<file path="src/rtl/soc_control_module_pkg.sv">
// Shared opcodes, FSM states and widths for the SOC debug controller.
// Defining SOC_CM_DUMP_EN widens cmd_op and adds the DUMP opcode.
package soc_control_module_pkg;

`ifdef SOC_CM_DUMP_EN
  localparam int CM_OP_WIDTH = 3;
`else
  localparam int CM_OP_WIDTH = 2;
`endif

  localparam logic [CM_OP_WIDTH-1:0] CM_OP_HALT   = CM_OP_WIDTH'(0);
  localparam logic [CM_OP_WIDTH-1:0] CM_OP_RESUME = CM_OP_WIDTH'(1);
  localparam logic [CM_OP_WIDTH-1:0] CM_OP_READ   = CM_OP_WIDTH'(2);
  localparam logic [CM_OP_WIDTH-1:0] CM_OP_WRITE  = CM_OP_WIDTH'(3);
`ifdef SOC_CM_DUMP_EN
  localparam logic [CM_OP_WIDTH-1:0] CM_OP_DUMP   = CM_OP_WIDTH'(4);
`endif

  localparam logic [4:0] CM_DUMP_LAST = 5'd31;

  typedef enum logic [2:0] {
    CM_IDLE,
    CM_STOPPING,
    CM_READ,
    CM_READ_CAP,
    CM_WRITE,
    CM_WRITE_END,
    CM_RESP
  } cm_state_e;

endpackage

</file>
<file path="src/rtl/soc_control_module_stop_sync.sv">
// Negedge-registered core clock gate plus settle counter and halted status.
// Uses no optional macros.
module cm_stop_sync #(
  parameter int SETTLE_CYCLES = 2
) (
  input  logic clk,
  input  logic rst,
  input  logic stop_req,
  input  logic resume,
  output logic cm_cpu_stop,
  output logic halted
);

  localparam int CW = $clog2(SETTLE_CYCLES + 2);

  logic          stop_q;
  logic [CW-1:0] cnt_q, cnt_d;
  logic          run_q, run_d;
  logic          halted_q, halted_d;

  // Falling-edge flop: the gate only moves while clk is low.
  always_ff @(negedge clk or posedge rst) begin
    if (rst) stop_q <= 1'b0;
    else     stop_q <= stop_req;
  end

  always_comb begin
    cnt_d    = cnt_q;
    run_d    = run_q;
    halted_d = halted_q;
    if (resume || !stop_req) begin
      cnt_d    = '0;
      run_d    = 1'b0;
      halted_d = 1'b0;
    end else if (stop_q && !halted_q) begin
      if (!run_q) begin
        run_d = 1'b1;
        cnt_d = CW'(SETTLE_CYCLES);
      end else if (cnt_q == '0) begin
        run_d    = 1'b0;
        halted_d = 1'b1;
      end else begin
        cnt_d = cnt_q - 1'b1;
      end
    end
  end

  always_ff @(posedge clk or posedge rst) begin
    if (rst) begin
      cnt_q    <= '0;
      run_q    <= 1'b0;
      halted_q <= 1'b0;
    end else begin
      cnt_q    <= cnt_d;
      run_q    <= run_d;
      halted_q <= halted_d;
    end
  end

  assign cm_cpu_stop = stop_q;
  assign halted      = halted_q;

endmodule

</file>
<file path="src/rtl/soc_control_module.sv">
// Host debug controller: halt/resume and register-file access on a stopped core.
// SOC_CM_DUMP_EN adds a 32-beat register dump command.
module soc_control_module
  import soc_control_module_pkg::*;
#(
  parameter int DATA_WIDTH     = 32,
  parameter int REG_ADDR_WIDTH = 5,
  parameter int SETTLE_CYCLES  = 2
) (
  input  logic                      clk,
  input  logic                      rst,
  input  logic                      cmd_valid,
  output logic                      cmd_ready,
  input  logic [CM_OP_WIDTH-1:0]    cmd_op,
  input  logic [REG_ADDR_WIDTH-1:0] cmd_addr,
  input  logic [DATA_WIDTH-1:0]     cmd_data,
  output logic                      rsp_valid,
  input  logic                      rsp_ready,
  output logic [DATA_WIDTH-1:0]     rsp_data,
  output logic                      rsp_err,
  output logic                      cm_cpu_stop,
  output logic [REG_ADDR_WIDTH-1:0] cm_read_write_regfile_addr,
  output logic [DATA_WIDTH-1:0]     cm_write_regfile_dat,
  output logic                      cm_write_regfile_enb,
  input  logic [DATA_WIDTH-1:0]     cm_read_regfile_dat,
  output logic                      halted
);

  cm_state_e                 state_q, state_d;
  logic                      cmd_ready_q, cmd_ready_d;
  logic [REG_ADDR_WIDTH-1:0] addr_q, addr_d;
  logic [DATA_WIDTH-1:0]     data_q, data_d;
  logic                      stop_req_q, stop_req_d;
  logic [REG_ADDR_WIDTH-1:0] rf_addr_q, rf_addr_d;
  logic [DATA_WIDTH-1:0]     rf_wdat_q, rf_wdat_d;
  logic                      rf_we_q, rf_we_d;
  logic                      rsp_valid_q, rsp_valid_d;
  logic [DATA_WIDTH-1:0]     rsp_data_q, rsp_data_d;
  logic                      rsp_err_q, rsp_err_d;
`ifdef SOC_CM_DUMP_EN
  logic                      dump_q, dump_d;
  logic [4:0]                beat_q, beat_d;
`endif

  logic cmd_fire, rsp_fire, resume;

  assign cmd_fire = cmd_valid && cmd_ready_q;
  assign rsp_fire = rsp_valid_q && rsp_ready;
  assign resume   = cmd_fire && (cmd_op == CM_OP_RESUME) && halted;

  cm_stop_sync #(
    .SETTLE_CYCLES(SETTLE_CYCLES)
  ) u_stop_sync (
    .clk         (clk),
    .rst         (rst),
    .stop_req    (stop_req_q),
    .resume      (resume),
    .cm_cpu_stop (cm_cpu_stop),
    .halted      (halted)
  );

  always_comb begin
    state_d     = state_q;
    addr_d      = addr_q;
    data_d      = data_q;
    stop_req_d  = stop_req_q;
    rf_addr_d   = rf_addr_q;
    rf_wdat_d   = rf_wdat_q;
    rf_we_d     = 1'b0;
    rsp_valid_d = rsp_valid_q;
    rsp_data_d  = rsp_data_q;
    rsp_err_d   = rsp_err_q;
`ifdef SOC_CM_DUMP_EN
    dump_d      = dump_q;
    beat_d      = beat_q;
`endif
    unique case (state_q)
      CM_IDLE: begin
        if (cmd_fire) begin
          addr_d      = cmd_addr;
          data_d      = cmd_data;
          rsp_data_d  = '0;
          rsp_err_d   = 1'b0;
          state_d     = CM_RESP;
          rsp_valid_d = 1'b1;
          case (cmd_op)
            CM_OP_HALT: begin
              if (!halted) begin
                stop_req_d  = 1'b1;
                state_d     = CM_STOPPING;
                rsp_valid_d = 1'b0;
              end
            end
            CM_OP_RESUME: stop_req_d = 1'b0;
            CM_OP_READ: begin
              if (halted) begin
                state_d     = CM_READ;
                rsp_valid_d = 1'b0;
              end else begin
                rsp_err_d = 1'b1;
              end
            end
            CM_OP_WRITE: begin
              if (halted && cmd_addr != '0) begin
                state_d     = CM_WRITE;
                rsp_valid_d = 1'b0;
              end else begin
                rsp_err_d = 1'b1;
              end
            end
`ifdef SOC_CM_DUMP_EN
            CM_OP_DUMP: begin
              if (halted) begin
                dump_d      = 1'b1;
                beat_d      = '0;
                state_d     = CM_READ;
                rsp_valid_d = 1'b0;
              end else begin
                rsp_err_d = 1'b1;
              end
            end
`endif
            default: rsp_err_d = 1'b1;
          endcase
        end
      end
      CM_STOPPING: begin
        if (halted) begin
          state_d     = CM_RESP;
          rsp_valid_d = 1'b1;
        end
      end
      CM_READ: begin
`ifdef SOC_CM_DUMP_EN
        rf_addr_d = dump_q ? REG_ADDR_WIDTH'(beat_q) : addr_q;
`else
        rf_addr_d = addr_q;
`endif
        state_d = CM_READ_CAP;
      end
      CM_READ_CAP: begin
        rsp_data_d  = cm_read_regfile_dat;
        rsp_valid_d = 1'b1;
        state_d     = CM_RESP;
      end
      CM_WRITE: begin
        rf_addr_d = addr_q;
        rf_wdat_d = data_q;
        rf_we_d   = 1'b1;
        state_d   = CM_WRITE_END;
      end
      CM_WRITE_END: begin
        rsp_valid_d = 1'b1;
        state_d     = CM_RESP;
      end
      CM_RESP: begin
        if (rsp_fire) begin
          rsp_valid_d = 1'b0;
          state_d     = CM_IDLE;
`ifdef SOC_CM_DUMP_EN
          if (dump_q && beat_q != CM_DUMP_LAST) begin
            beat_d  = beat_q + 1'b1;
            state_d = CM_READ;
          end else begin
            dump_d = 1'b0;
          end
`endif
        end
      end
      default: state_d = CM_IDLE;
    endcase
    cmd_ready_d = (state_d == CM_IDLE);
  end

  always_ff @(posedge clk or posedge rst) begin
    if (rst) begin
      state_q     <= CM_IDLE;
      cmd_ready_q <= 1'b0;
      addr_q      <= '0;
      data_q      <= '0;
      stop_req_q  <= 1'b0;
      rf_addr_q   <= '0;
      rf_wdat_q   <= '0;
      rf_we_q     <= 1'b0;
      rsp_valid_q <= 1'b0;
      rsp_data_q  <= '0;
      rsp_err_q   <= 1'b0;
`ifdef SOC_CM_DUMP_EN
      dump_q      <= 1'b0;
      beat_q      <= '0;
`endif
    end else begin
      state_q     <= state_d;
      cmd_ready_q <= cmd_ready_d;
      addr_q      <= addr_d;
      data_q      <= data_d;
      stop_req_q  <= stop_req_d;
      rf_addr_q   <= rf_addr_d;
      rf_wdat_q   <= rf_wdat_d;
      rf_we_q     <= rf_we_d;
      rsp_valid_q <= rsp_valid_d;
      rsp_data_q  <= rsp_data_d;
      rsp_err_q   <= rsp_err_d;
`ifdef SOC_CM_DUMP_EN
      dump_q      <= dump_d;
      beat_q      <= beat_d;
`endif
    end
  end

  assign cmd_ready                  = cmd_ready_q;
  assign rsp_valid                  = rsp_valid_q;
  assign rsp_data                   = rsp_data_q;
  assign rsp_err                    = rsp_err_q;
  assign cm_read_write_regfile_addr = rf_addr_q;
  assign cm_write_regfile_dat       = rf_wdat_q;
  assign cm_write_regfile_enb       = rf_we_q;

endmodule

</file>
<file path="config.mk">
export PLATFORM = asap7
export DESIGN_NAME = soc_control_module
export DESIGN_NICKNAME = d
export VERILOG_FILES = /design/src/rtl/soc_control_module_pkg.sv /design/src/rtl/soc_control_module_stop_sync.sv /design/src/rtl/soc_control_module.sv
export SDC_FILE = /design/constraint.sdc
export NUM_CORES = 1
export LEC_CHECK = 0
export BUFFER_PORTS_ARGS = -buffer_cell BUFx2_ASAP7_75t_R
export CAP_MARGIN = 40
export CORE_ASPECT_RATIO = 1.1
export CORE_MARGIN = 1
export CORE_UTILIZATION = 55
export CORNER = TC
export DETAILED_ROUTE_END_ITERATION = 10
export PLACE_DENSITY = 0.84
export REMOVE_ABC_BUFFERS = 1
export SETUP_SLACK_MARGIN = 40.0
export SYNTH_ARGS = -nofsm -noshare
export SYNTH_HDL_FRONTEND = slang
export SYNTH_SLANG_ARGS = --single-unit
</file>
<file path="constraint.sdc">
# times in ps, capacitances in fF
create_clock -name clk -period 474 [get_ports clk]
set_input_delay 47.4 -clock clk [delete_from_list [all_inputs] [get_ports clk]]
set_output_delay 47.4 -clock clk [all_outputs]
set_load 2 [all_outputs]
</file>
# Word-level counts from Yosys, hierarchy flattened
# Index checks and enable logic that the tools add are counted.
# Widths: inputs -> output; s select.
# classes
bitwise_logic	0
div_mod_pow	0
n_lt_le_gt_ge	0
n_mul	0
shift	0
muxes	34
n_addsub	1
reduce_logical	28
eq_ne	14
# op_table
operator	n
$pmux 32 s2	1
$mux 32	1
$pmux 3 s6	1
$mux 1	16
$mux 3	5
$mux 2	5
$reduce_bool 2->1	5
$eq 3x3->1 const B	3
$pmux 3 s3	1
$reduce_and 4->1	2
$eq 3x2->1 const B	2
$logic_and 1x1->1	6
$logic_not 3->1	2
$ne 2x2->1 const B	3
$reduce_and 2->1	3
$reduce_bool 5->1	1
$eq 2x2->1 const B	2
$logic_not 2->1	2
$pmux 1 s2	2
$pmux 1 s4	1
$reduce_bool 4->1	1
$reduce_or 2->1	2
$eq 3x1->1 const B	1
$ne 3x3->1 const B	1
7 further kinds	8
# word_totals
rom_bits	0
ramBits	0
latch_bits	0
ff_bits	119
elab_cells	92
mem_count	0
in_bits	75

# Logic depth before layout (Yosys ltp)
# Gate-level depths: netlist of run 1.
# logic_depth
depth_word	7
mapped_depth	8
ltp_nobuf	5

# By module
# A second synthesis of run 1 with hierarchy kept.
# unflattened
cells_unflattened	514
area_unflattened_um2	79.869
# modules_own_cells
module	instances	cells_per_inst	seq_area_each_um2	area_per_inst_um2
soc_control_module	1	488	43.215	76.122
cm_stop_sync	1	26	1.895	3.747

==> results of run 1 <==
==> cell usage in the layout (no fill, tap or decap), drive strengths merged, types with 2 or more instances in the layout <==
cell type	Yosys	routed
BUF	30	278
OR4	4	4
NOR2	5	5
AO21	4	4
NAND2	81	81
AND2	2	2
INV	91	95
OA211	3	3
AOI21	4	4
OA21	110	110
OR3	5	5
TIEHI	1	119
AND4	5	5
AND3	6	6
DFFASRHQN	119	119
OAI21	33	33
==> power groups by stage <==
| stage | registers (mW) | logic (mW) | clock network (mW) |
|---|---|---|---|
| 6_report | 0.623 | 0.697 | 0.346 |
| 5_1_grt | 0.631 | 0.729 | 0.359 |
| 4_1_cts | 0.622 | 0.690 | 0.349 |
| 3_5_place_dp | 0.627 | 0.672 | 0.000920 |
| 3_3_place_gp | 0.624 | 0.652 | 0.000920 |
| 2_1_floorplan | 0.616 | 0.536 | 0.000920 |
==> routing by layer <==
metal  track usage  up-vias
M1               -     2207
M2           0.212     3271
M3           0.210      440
M4          0.0501       94
M5          0.0445        0
M6               0        0
M7               0        -
==> metrics by stage <==
step | setup TNS [ps] | power [mW] | hold slack [ps] | instances
after CTS | 0 | 1.66 | 2.16 | 950
after floorplan | -170 | 1.15 | 58.1 | 597
final | -0.0828 | 1.67 | 5.44 | 971
after global routing | -9.55 | 1.72 | 0.0125 | 971
after detailed placement | 0 | 1.30 | 70.0 | 847
after global placement | 0 | 1.28 | 70.2 | 845
==> worst max-delay path, cell delays in order (launching register included) <==
cell	delay, ps
DFFASRHQNx1_ASAP7_75t_R	63
INVx2_ASAP7_75t_R	14
BUFx3_ASAP7_75t_R	20
==> flip-flops by register name, indices dropped and copies added, names as in the netlist <==
| signal | count |
|---|---|
| cmd_ready | 1 |
| u_stop_sync.run_q | 1 |
| cm_write_regfile_enb | 1 |
| u_stop_sync.cm_cpu_stop | 1 |
| state_q | 3 |
| addr_q | 5 |
| rsp_err | 1 |
| cm_read_write_regfile_addr | 5 |
| cm_write_regfile_dat | 32 |
| rsp_valid | 1 |
| stop_req_q | 1 |
| u_stop_sync.cnt_q | 2 |
| data_q | 32 |
| rsp_data | 32 |
| u_stop_sync.halted | 1 |
==> final cells by class <==
class / count / area, um2 / share of cell area
Sequential cell: 119 / 45.1 / 0.416
Multi-Input combinational cell: 268 / 26.9 / 0.248
Timing Repair Buffer: 250 / 18.9 / 0.175
Clock buffer: 28 / 5.23 / 0.0483
Tie cell: 119 / 5.21 / 0.0480
Inverter: 90 / 4.02 / 0.0371
Tap cell: 92 / 2.68 / 0.0247
Clock inverter: 5 / 0.335 / 0.00309
==> worst max path at each step <==
stage	endpoint	cells past startpoint	start
after floorplan	u_stop_sync.cm_cpu_stop	1	rst
after global placement	u_stop_sync.cnt_q[0]	5	u_stop_sync.cm_cpu_stop
after detailed placement	u_stop_sync.cnt_q[0]	5	u_stop_sync.cm_cpu_stop
after CTS	cm_cpu_stop	2	u_stop_sync.cm_cpu_stop
after global routing	cm_cpu_stop	2	u_stop_sync.cm_cpu_stop
final	cm_cpu_stop	2	u_stop_sync.cm_cpu_stop
==> cells by family (layout without fill, tap and decap cells) <==
group                  count (synthesis)  count (layout)  synth area share
flip-flops                           119             119             0.570
other                                  1             119          0.000552
AND/OR/NAND/NOR                      110             110             0.125
XOR/XNOR                               1               1           0.00203
buffers and inverters                121             373            0.0904
AO/OA/AOI/OAI                        157             157             0.212
==> what timing repair did <==
item,4_1_cts,5_1_grt
setup buffers,2,1
resized for setup,3,0
hold buffers,69,20
pin swaps,1,0
hold endpoints to repair,69,20
endpoints found under the setup margin,2,2
==> report_table.html, run 1 <==
<table>
<tr><th>Metric</th><th>Value</th></tr>
<tr><th colspan="2">Status</th></tr>
<tr><td>Outcome</td><td>complete, but fails checks</td></tr>
<tr><td>Violations in the final reports</td><td>negative setup slack</td></tr>
<tr><th colspan="2">Place</th></tr>
<tr><td>Global placer's final weighted congestion</td><td>~0.55</td></tr>
<tr><td>Post-DP HPWL</td><td>1.11 mm</td></tr>
<tr><td>Port Buffers</td><td>around 150</td></tr>
<tr><td>Worst slack after detailed placement</td><td>~42 ps</td></tr>
<tr><td>Cell Area, Placed</td><td>just under 100 um2</td></tr>
<tr><th colspan="2">CTS</th></tr>
<tr><td>Number of levels in the clock H-tree</td><td>4</td></tr>
<tr><td>TritonCTS clock tree</td><td>done</td></tr>
<tr><td>Clock Path Buffers</td><td>2</td></tr>
<tr><td>Clock edge transition at the registers on the reported setup and hold paths</td><td>between 10 and 15 ps</td></tr>
<tr><td>Library cell used as clock root buffer</td><td>BUFx4_ASAP7_75t_R</td></tr>
<tr><td>Total number of clock tree sinks</td><td>119</td></tr>
<tr><td>Worst skew pair latency</td><td>a little over 90 ps</td></tr>
<tr><td>Number of clock buffers inserted by TritonCTS</td><td>17</td></tr>
<tr><th colspan="2">Power</th></tr>
<tr><td>Combinational fraction of design power</td><td>0.418</td></tr>
<tr><td>Clock power share</td><td>0.207</td></tr>
<tr><td>Switching power summed over all nets</td><td>around 0.56 mW</td></tr>
<tr><td>Power density of the placed cells</td><td>15400 nW/um2</td></tr>
<tr><td>Sw frac</td><td>0.337</td></tr>
<tr><td>Worst-case vdd ir drop</td><td>around 0.0042 V</td></tr>
<tr><td>Static Leakage</td><td>between 70 and 80 nW</td></tr>
<tr><td>Fraction of power consumed by sequential logic</td><td>0.374</td></tr>
<tr><td>Cell-internal power</td><td>roughly 1.1 mW</td></tr>
<tr><th colspan="2">Global route</th></tr>
<tr><td>Largest net degree at the start of global routing</td><td>65</td></tr>
<tr><td>First-pass GRT wire length</td><td>2.62 mm</td></tr>
<tr><td>Total track usage</td><td>0.105</td></tr>
<tr><td>Gr ovfl total</td><td>0</td></tr>
<tr><td>Number of global-route vias before repair</td><td>5602</td></tr>
<tr><th colspan="2">Layout</th></tr>
<tr><td>Ant. Diodes</td><td>0</td></tr>
<tr><td>Utilization after layout</td><td>0.767</td></tr>
<tr><td>Area Overhead vs Synth</td><td>37.0%</td></tr>
<tr><td>Share of layout cells above drive strength 1</td><td>0.462</td></tr>
<tr><td>Final-layout fill cell count</td><td>~600</td></tr>
<tr><td>Net count of the finished layout</td><td>about 940</td></tr>
<tr><td>Final instance area</td><td>around 110 um2</td></tr>
<tr><th colspan="2">Logic synthesis</th></tr>
<tr><td>Synth Area per Inst</td><td>roughly 0.16 um2</td></tr>
<tr><td>Top post-synthesis cells by area</td><td>DFFASRHQNx1_ASAP7_75t_R 57%, OA21x2_ASAP7_75t_R 14%, NAND2x1_ASAP7_75t_R 8.8%, INVx1_ASAP7_75t_R 4.9%, OAI21x1_ASAP7_75t_R 4.9%</td></tr>
<tr><td>Proportion of synthesized flip-flops having asynchronous set or reset</td><td>1.00</td></tr>
<tr><td>Netlist cell types</td><td>30</td></tr>
<tr><td>Number of register bits inferred by synthesis</td><td>119</td></tr>
<tr><td>Fraction of post-synthesis cell area in the top cell type by area</td><td>0.570</td></tr>
<tr><td>Most repeated cell in the gate-level netlist after synthesis</td><td>DFFASRHQNx1_ASAP7_75t_R</td></tr>
<tr><td>Commonest cells in the synthesized netlist</td><td>119 x DFFASRHQNx1_ASAP7_75t_R, 110 x OA21x2_ASAP7_75t_R, 89 x INVx1_ASAP7_75t_R, 80 x NAND2x1_ASAP7_75t_R, 33 x OAI21x1_ASAP7_75t_R</td></tr>
<tr><td>Dominant synthesized flop cell</td><td>DFFASRHQNx1_ASAP7_75t_R</td></tr>
<tr><td>Mapped Area</td><td>~79 um2</td></tr>
<tr><td>Sequential-to-total area share from yosys stat</td><td>0.570</td></tr>
<tr><td>Library cell with the largest summed area after synthesis</td><td>DFFASRHQNx1_ASAP7_75t_R</td></tr>
<tr><td>Warnings from Yosys</td><td>1</td></tr>
<tr><td>Number of standard cells after synthesis</td><td>around 500</td></tr>
<tr><th colspan="2">Setup path</th></tr>
<tr><td>Required time of the worst setup path</td><td>roughly 430 ps</td></tr>
<tr><td>Kind of start point of the critical path</td><td>register</td></tr>
<tr><td>End of the worst register-to-register path</td><td>u_stop_sync.cnt_q[0]</td></tr>
<tr><td>Length in cells of the worst reg-to-reg path</td><td>6</td></tr>
<tr><td>R2r startpoint</td><td>u_stop_sync.cm_cpu_stop</td></tr>
<tr><td>FF-to-FF setup slack</td><td>~27 ps</td></tr>
<tr><td>Data arrival time of the worst path</td><td>between 400 and 500 ps</td></tr>
<tr><td>Crit Path Max Fanout</td><td>2</td></tr>
<tr><td>Crit path kind</td><td>reg -&gt; out</td></tr>
<tr><td>Critical Path Sink Type</td><td>output pin</td></tr>
<tr><th colspan="2">Die</th></tr>
<tr><td>Horizontal die dimension</td><td>13.4 um</td></tr>
<tr><td>Chip height</td><td>~15 um</td></tr>
<tr><td>Core Box Area</td><td>approximately 140 um2</td></tr>
<tr><td>Floorplan die area</td><td>roughly 200 um2</td></tr>
<tr><td>I/O pin count</td><td>150</td></tr>
<tr><td>Starting density of the core</td><td>0.560</td></tr>
<tr><td>Count of standard-cell rows</td><td>46</td></tr>
<tr><th colspan="2">Timing</th></tr>
<tr><td>Setup violations, final</td><td>1</td></tr>
<tr><td>Setup repair after global routing missed its margin</td><td>true</td></tr>
<tr><td>Hold violation total from the final report</td><td>0</td></tr>
<tr><td>Tightest slew margin relative to the limit</td><td>0.416</td></tr>
<tr><td>Minimum setup slack in the final design</td><td>-0.0828 ps</td></tr>
<tr><td>Final Skew</td><td>roughly 15 ps</td></tr>
<tr><td>Slew Viols, Final</td><td>0</td></tr>
<tr><td>Transition at the pin with the smallest max-transition slack</td><td>between 150 and 200 ps</td></tr>
<tr><th colspan="2">Routing</th></tr>
<tr><td>M3 routed wirelength</td><td>~850 um</td></tr>
<tr><td>Vias post-DR</td><td>~6000</td></tr>
<tr><td>Pre-antenna DRT Iters</td><td>4</td></tr>
<tr><td>Count of nets left with antenna violations after detail routing</td><td>0</td></tr>
<tr><td>Average detailed-routed wire length per instance</td><td>~1.7 um</td></tr>
<tr><td>Total routed wire length on the M2 layer</td><td>~550 um</td></tr>
<tr><td>Number of vias per cell</td><td>6.19</td></tr>
<tr><td>Remaining DRCs</td><td>0</td></tr>
<tr><td>DR WL M4</td><td>199 um</td></tr>
<tr><td>Total length of routed wires</td><td>1.68 mm</td></tr>
<tr><td>Iteration-0 DRC Markers</td><td>between 100 and 150</td></tr>
<tr><td>Top layer used by detailed routing</td><td>M5</td></tr>
<tr><th colspan="2">Min path</th></tr>
<tr><td>Class of the most critical hold timing path</td><td>in -&gt; reg</td></tr>
<tr><td>Startpoint of the tightest hold check path</td><td>cmd_data[31]</td></tr>
<tr><td>Number of cells on the worst hold path</td><td>3</td></tr>
<tr><td>Hold Path Sink</td><td>data_q[31]</td></tr>
<tr><th colspan="2">Flow run</th></tr>
<tr><td>Max-cap violation count</td><td>0</td></tr>
</table>
Power figures use the tool's default switching activity.
==> run 2: changes to the inputs <==
--- a/config.mk
+++ b/config.mk
@@ -9,11 +9,10 @@
 export CAP_MARGIN = 40
 export CORE_ASPECT_RATIO = 1.1
 export CORE_MARGIN = 1
-export CORE_UTILIZATION = 55
+export CORE_UTILIZATION = 51
 export CORNER = TC
 export DETAILED_ROUTE_END_ITERATION = 10
-export PLACE_DENSITY = 0.84
-export REMOVE_ABC_BUFFERS = 1
+export PLACE_DENSITY = 0.79
 export SETUP_SLACK_MARGIN = 40.0
 export SYNTH_ARGS = -nofsm -noshare
 export SYNTH_HDL_FRONTEND = slang
==> report_table.html, run 2 (synthesized netlist as in run 1, its figures left out) <==
<table>
<tr><th>Metric</th><th>Value</th></tr>
<tr><th colspan="2">Status</th></tr>
<tr><td>Outcome</td><td>complete, but fails checks (unchanged)</td></tr>
<tr><td>Violations in the final reports</td><td>negative setup slack (unchanged)</td></tr>
<tr><th colspan="2">Die</th></tr>
<tr><td>Chip height</td><td>15.1 um (was 14.6 um)</td></tr>
<tr><td>Horizontal die dimension</td><td>13.9 um (was 13.4 um)</td></tr>
<tr><td>Starting density of the core</td><td>0.517 (was 0.560)</td></tr>
<tr><td>Core Box Area</td><td>153 um2 (was 142 um2)</td></tr>
<tr><td>Count of standard-cell rows</td><td>48 (was 46)</td></tr>
<tr><td>I/O pin count</td><td>150 (unchanged)</td></tr>
<tr><td>Floorplan die area</td><td>209 um2 (was 196 um2)</td></tr>
<tr><th colspan="2">Place</th></tr>
<tr><td>Port Buffers</td><td>149 (unchanged)</td></tr>
<tr><td>Placed Instances</td><td>849 (was 847)</td></tr>
<tr><td>Post-DP HPWL</td><td>1.11 mm (about the same)</td></tr>
<tr><td>Worst slack after detailed placement</td><td>43.9 ps (was 41.6 ps)</td></tr>
<tr><td>Cell Area, Placed</td><td>95.6 um2 (was 96.1 um2)</td></tr>
<tr><td>Global placer's final weighted congestion</td><td>0.547 (was 0.548)</td></tr>
<tr><th colspan="2">Timing</th></tr>
<tr><td>Final Skew</td><td>15.1 ps (was 15.2 ps)</td></tr>
<tr><td>Final-layout setup total negative slack</td><td>-1.83 ps (was -0.0828 ps)</td></tr>
<tr><td>Hold slack final</td><td>5.07 ps (was 5.44 ps)</td></tr>
<tr><td>Hold violation total from the final report</td><td>0 (unchanged)</td></tr>
<tr><td>Tightest slew margin relative to the limit</td><td>0.383 (was 0.416)</td></tr>
<tr><td>Transition at the pin with the smallest max-transition slack</td><td>197 ps (was 187 ps)</td></tr>
<tr><td>Setup repair after global routing missed its margin</td><td>true (unchanged)</td></tr>
<tr><td>Slew Viols, Final</td><td>0 (unchanged)</td></tr>
<tr><td>Setup violations, final</td><td>1 (unchanged)</td></tr>
<tr><td>Minimum setup slack in the final design</td><td>-1.83 ps (was -0.0828 ps)</td></tr>
<tr><th colspan="2">CTS</th></tr>
<tr><td>Clock Path Buffers</td><td>2 (unchanged)</td></tr>
<tr><td>Total number of clock tree sinks</td><td>119 (unchanged)</td></tr>
<tr><td>TritonCTS clock tree</td><td>done (unchanged)</td></tr>
<tr><td>Library cell used as clock root buffer</td><td>BUFx4_ASAP7_75t_R (unchanged)</td></tr>
<tr><td>Worst skew pair latency</td><td>93 ps (about the same)</td></tr>
<tr><td>Number of levels in the clock H-tree</td><td>4 (unchanged)</td></tr>
<tr><td>Clock edge transition at the registers on the reported setup and hold paths</td><td>14 ps (about the same)</td></tr>
<tr><td>Number of clock buffers inserted by TritonCTS</td><td>17 (unchanged)</td></tr>
<tr><th colspan="2">Layout</th></tr>
<tr><td>Ant. Diodes</td><td>0 (unchanged)</td></tr>
<tr><td>Share of layout cells above drive strength 1</td><td>0.458 (was 0.462)</td></tr>
<tr><td>Most used cells in the layout excluding fill and tap cells</td><td>232 x BUFx2_ASAP7_75t_R, 119 x DFFASRHQNx1_ASAP7_75t_R, 119 x TIEHIx1_ASAP7_75t_R (was 239 x BUFx2_ASAP7_75t_R, 119 x DFFASRHQNx1_ASAP7_75t_R, 119 x TIEHIx1_ASAP7_75t_R)</td></tr>
<tr><td>Number of non-filler instances in the completed layout</td><td>968 (was 971)</td></tr>
<tr><td>Area Overhead vs Synth</td><td>36.7% (was 37.0%)</td></tr>
<tr><td>Utilization after layout</td><td>0.707 (was 0.767)</td></tr>
<tr><td>Most frequent standard cell in the layout excluding fill and tap cells</td><td>BUFx2_ASAP7_75t_R (unchanged)</td></tr>
<tr><td>Net count of the finished layout</td><td>935 (was 941)</td></tr>
<tr><td>Final-layout fill cell count</td><td>762 (was 602)</td></tr>
<tr><td>Final instance area</td><td>108 um2 (about the same)</td></tr>
<tr><th colspan="2">Power</th></tr>
<tr><td>Cell-internal power</td><td>1.11 mW (about the same)</td></tr>
<tr><td>Power, Total</td><td>1.67 mW (about the same)</td></tr>
<tr><td>Static Leakage</td><td>76.6 nW (was 76.9 nW)</td></tr>
<tr><td>Clock power share</td><td>0.211 (was 0.207)</td></tr>
<tr><td>Switching power summed over all nets</td><td>0.556 mW (was 0.561 mW)</td></tr>
<tr><td>Power density of the placed cells</td><td>15400 nW/um2 (about the same)</td></tr>
<tr><td>Worst-case vdd ir drop</td><td>0.00433 V (was 0.00423 V)</td></tr>
<tr><td>Sw frac</td><td>0.333 (was 0.337)</td></tr>
<tr><td>Combinational fraction of design power</td><td>0.416 (was 0.418)</td></tr>
<tr><td>Fraction of power consumed by sequential logic</td><td>0.373 (was 0.374)</td></tr>
<tr><th colspan="2">Global route</th></tr>
<tr><td>Number of global-route vias before repair</td><td>5640 (was 5602)</td></tr>
<tr><td>Total track usage</td><td>0.0964 (was 0.105)</td></tr>
<tr><td>First-pass GRT wire length</td><td>2.61 mm (was 2.62 mm)</td></tr>
<tr><td>Gr ovfl total</td><td>0 (unchanged)</td></tr>
<tr><td>Largest net degree at the start of global routing</td><td>67 (was 65)</td></tr>
<tr><th colspan="2">Routing</th></tr>
<tr><td>M3 routed wirelength</td><td>856 um (was 847 um)</td></tr>
<tr><td>Vias post-DR</td><td>5773 (was 6012)</td></tr>
<tr><td>Iteration-0 DRC Markers</td><td>154 (was 111)</td></tr>
<tr><td>Remaining DRCs</td><td>0 (unchanged)</td></tr>
<tr><td>Total length of routed wires</td><td>1.63 mm (was 1.68 mm)</td></tr>
<tr><td>Total routed wire length on the M2 layer</td><td>536 um (was 547 um)</td></tr>
<tr><td>Pre-antenna DRT Iters</td><td>4 (unchanged)</td></tr>
<tr><td>Average detailed-routed wire length per instance</td><td>1.68 um (was 1.73 um)</td></tr>
<tr><td>DR WL M4</td><td>127 um (was 199 um)</td></tr>
<tr><td>Number of vias per cell</td><td>5.96 (was 6.19)</td></tr>
<tr><td>Count of nets left with antenna violations after detail routing</td><td>0 (unchanged)</td></tr>
<tr><th colspan="2">Flow run</th></tr>
<tr><td>Max-cap violation count</td><td>0 (unchanged)</td></tr>
<tr><th colspan="2">Setup path</th></tr>
<tr><td>Crit Path Max Fanout</td><td>2 (unchanged)</td></tr>
<tr><td>First element of the critical path</td><td>u_stop_sync.cm_cpu_stop (unchanged)</td></tr>
<tr><td>FF-to-FF setup slack</td><td>11 ps (was 27 ps)</td></tr>
<tr><td>Critical Path Sink Type</td><td>output pin (unchanged)</td></tr>
<tr><td>Crit path kind</td><td>reg -&gt; out (unchanged)</td></tr>
<tr><td>Required time of the worst setup path</td><td>427 ps (about the same)</td></tr>
<tr><td>Data arrival time of the worst path</td><td>428 ps (was 427 ps)</td></tr>
<tr><td>R2r startpoint</td><td>u_stop_sync.cm_cpu_stop (unchanged)</td></tr>
<tr><td>Kind of start point of the critical path</td><td>register (unchanged)</td></tr>
<tr><th colspan="2">Min path</th></tr>
<tr><td>Startpoint of the tightest hold check path</td><td>cmd_data[9] (was cmd_data[31])</td></tr>
<tr><td>Class of the most critical hold timing path</td><td>in -&gt; reg (unchanged)</td></tr>
</table>
==> run 2: changes by cell type in the layout (fill, tap and decap cells not counted), moves of 2 or more <==
| cell | before | now |
|---|---|---|
| BUFx2_ASAP7_75t_R | 239 | 232 |
| BUFx6f_ASAP7_75t_R | 1 | 3 |
| BUFx16f_ASAP7_75t_R | 2 | 0 |
| INVx3_ASAP7_75t_R | 6 | 4 |
==> run 2: power groups by stage <==
stage | logic [mW] | registers (mW) | clock network, mW
floorplan | 0.546 | 0.608 | 0.000920
global placement | 0.653 | 0.623 | 0.000920
detailed placement | 0.665 | 0.627 | 0.000920
CTS | 0.683 | 0.622 | 0.355
global route | 0.725 | 0.630 | 0.366
finish | 0.693 | 0.622 | 0.351
==> run 2: worst paths after layout <==
kind	to	cells after the start
max reg2reg	u_stop_sync.cnt_q[0]	7
min	data_q[9]	3
min reg2reg	cm_write_regfile_dat[14]	2
max in group asynchronous	u_stop_sync.cm_cpu_stop	3
min in group asynchronous	state_q[2]	4
max	cm_cpu_stop	2
==> run 2: critical path: stages (launching register included) <==
cell and delay (ps):
DFFASRHQNx1_ASAP7_75t_R 63, INVx2_ASAP7_75t_R 14, BUFx3_ASAP7_75t_R 20
==> run 2: repair_timing <==
action | in CTS | in global routing
hold buffers | 69 | 14
gates resized for setup | 3 | 2
setup buffers | 2 | 2
hold endpoints to repair | 69 | 29
setup endpoints to repair | 2 | 2
pin swaps | 1 | 2
==> run 2: layer usage <==
| layer | vias up | GRT usage | share of wire |
|---|---|---|---|
| M1 | 2194 | - | - |
| M2 | 3104 | 0.192 | 0.33 |
| M3 | 352 | 0.204 | 0.53 |
| M4 | 123 | 0.0341 | 0.078 |
| M5 | 0 | 0.0432 | 0.065 |
| M6 | 0 | 0 | 0 |
| M7 | - | 0 | 0 |
==> run 2: layout make-up <==
class | count | area, um2 | area share
clock inverter | 4 | 0.292 | 0.00269
inverter | 90 | 4.02 | 0.0372
clock buffer | 28 | 5.37 | 0.0495
multi-input combinational | 268 | 27.0 | 0.249
tap | 96 | 2.80 | 0.0258
sequential | 119 | 45.1 | 0.417
timing repair buffer | 244 | 18.5 | 0.171
tie | 119 | 5.21 | 0.0481
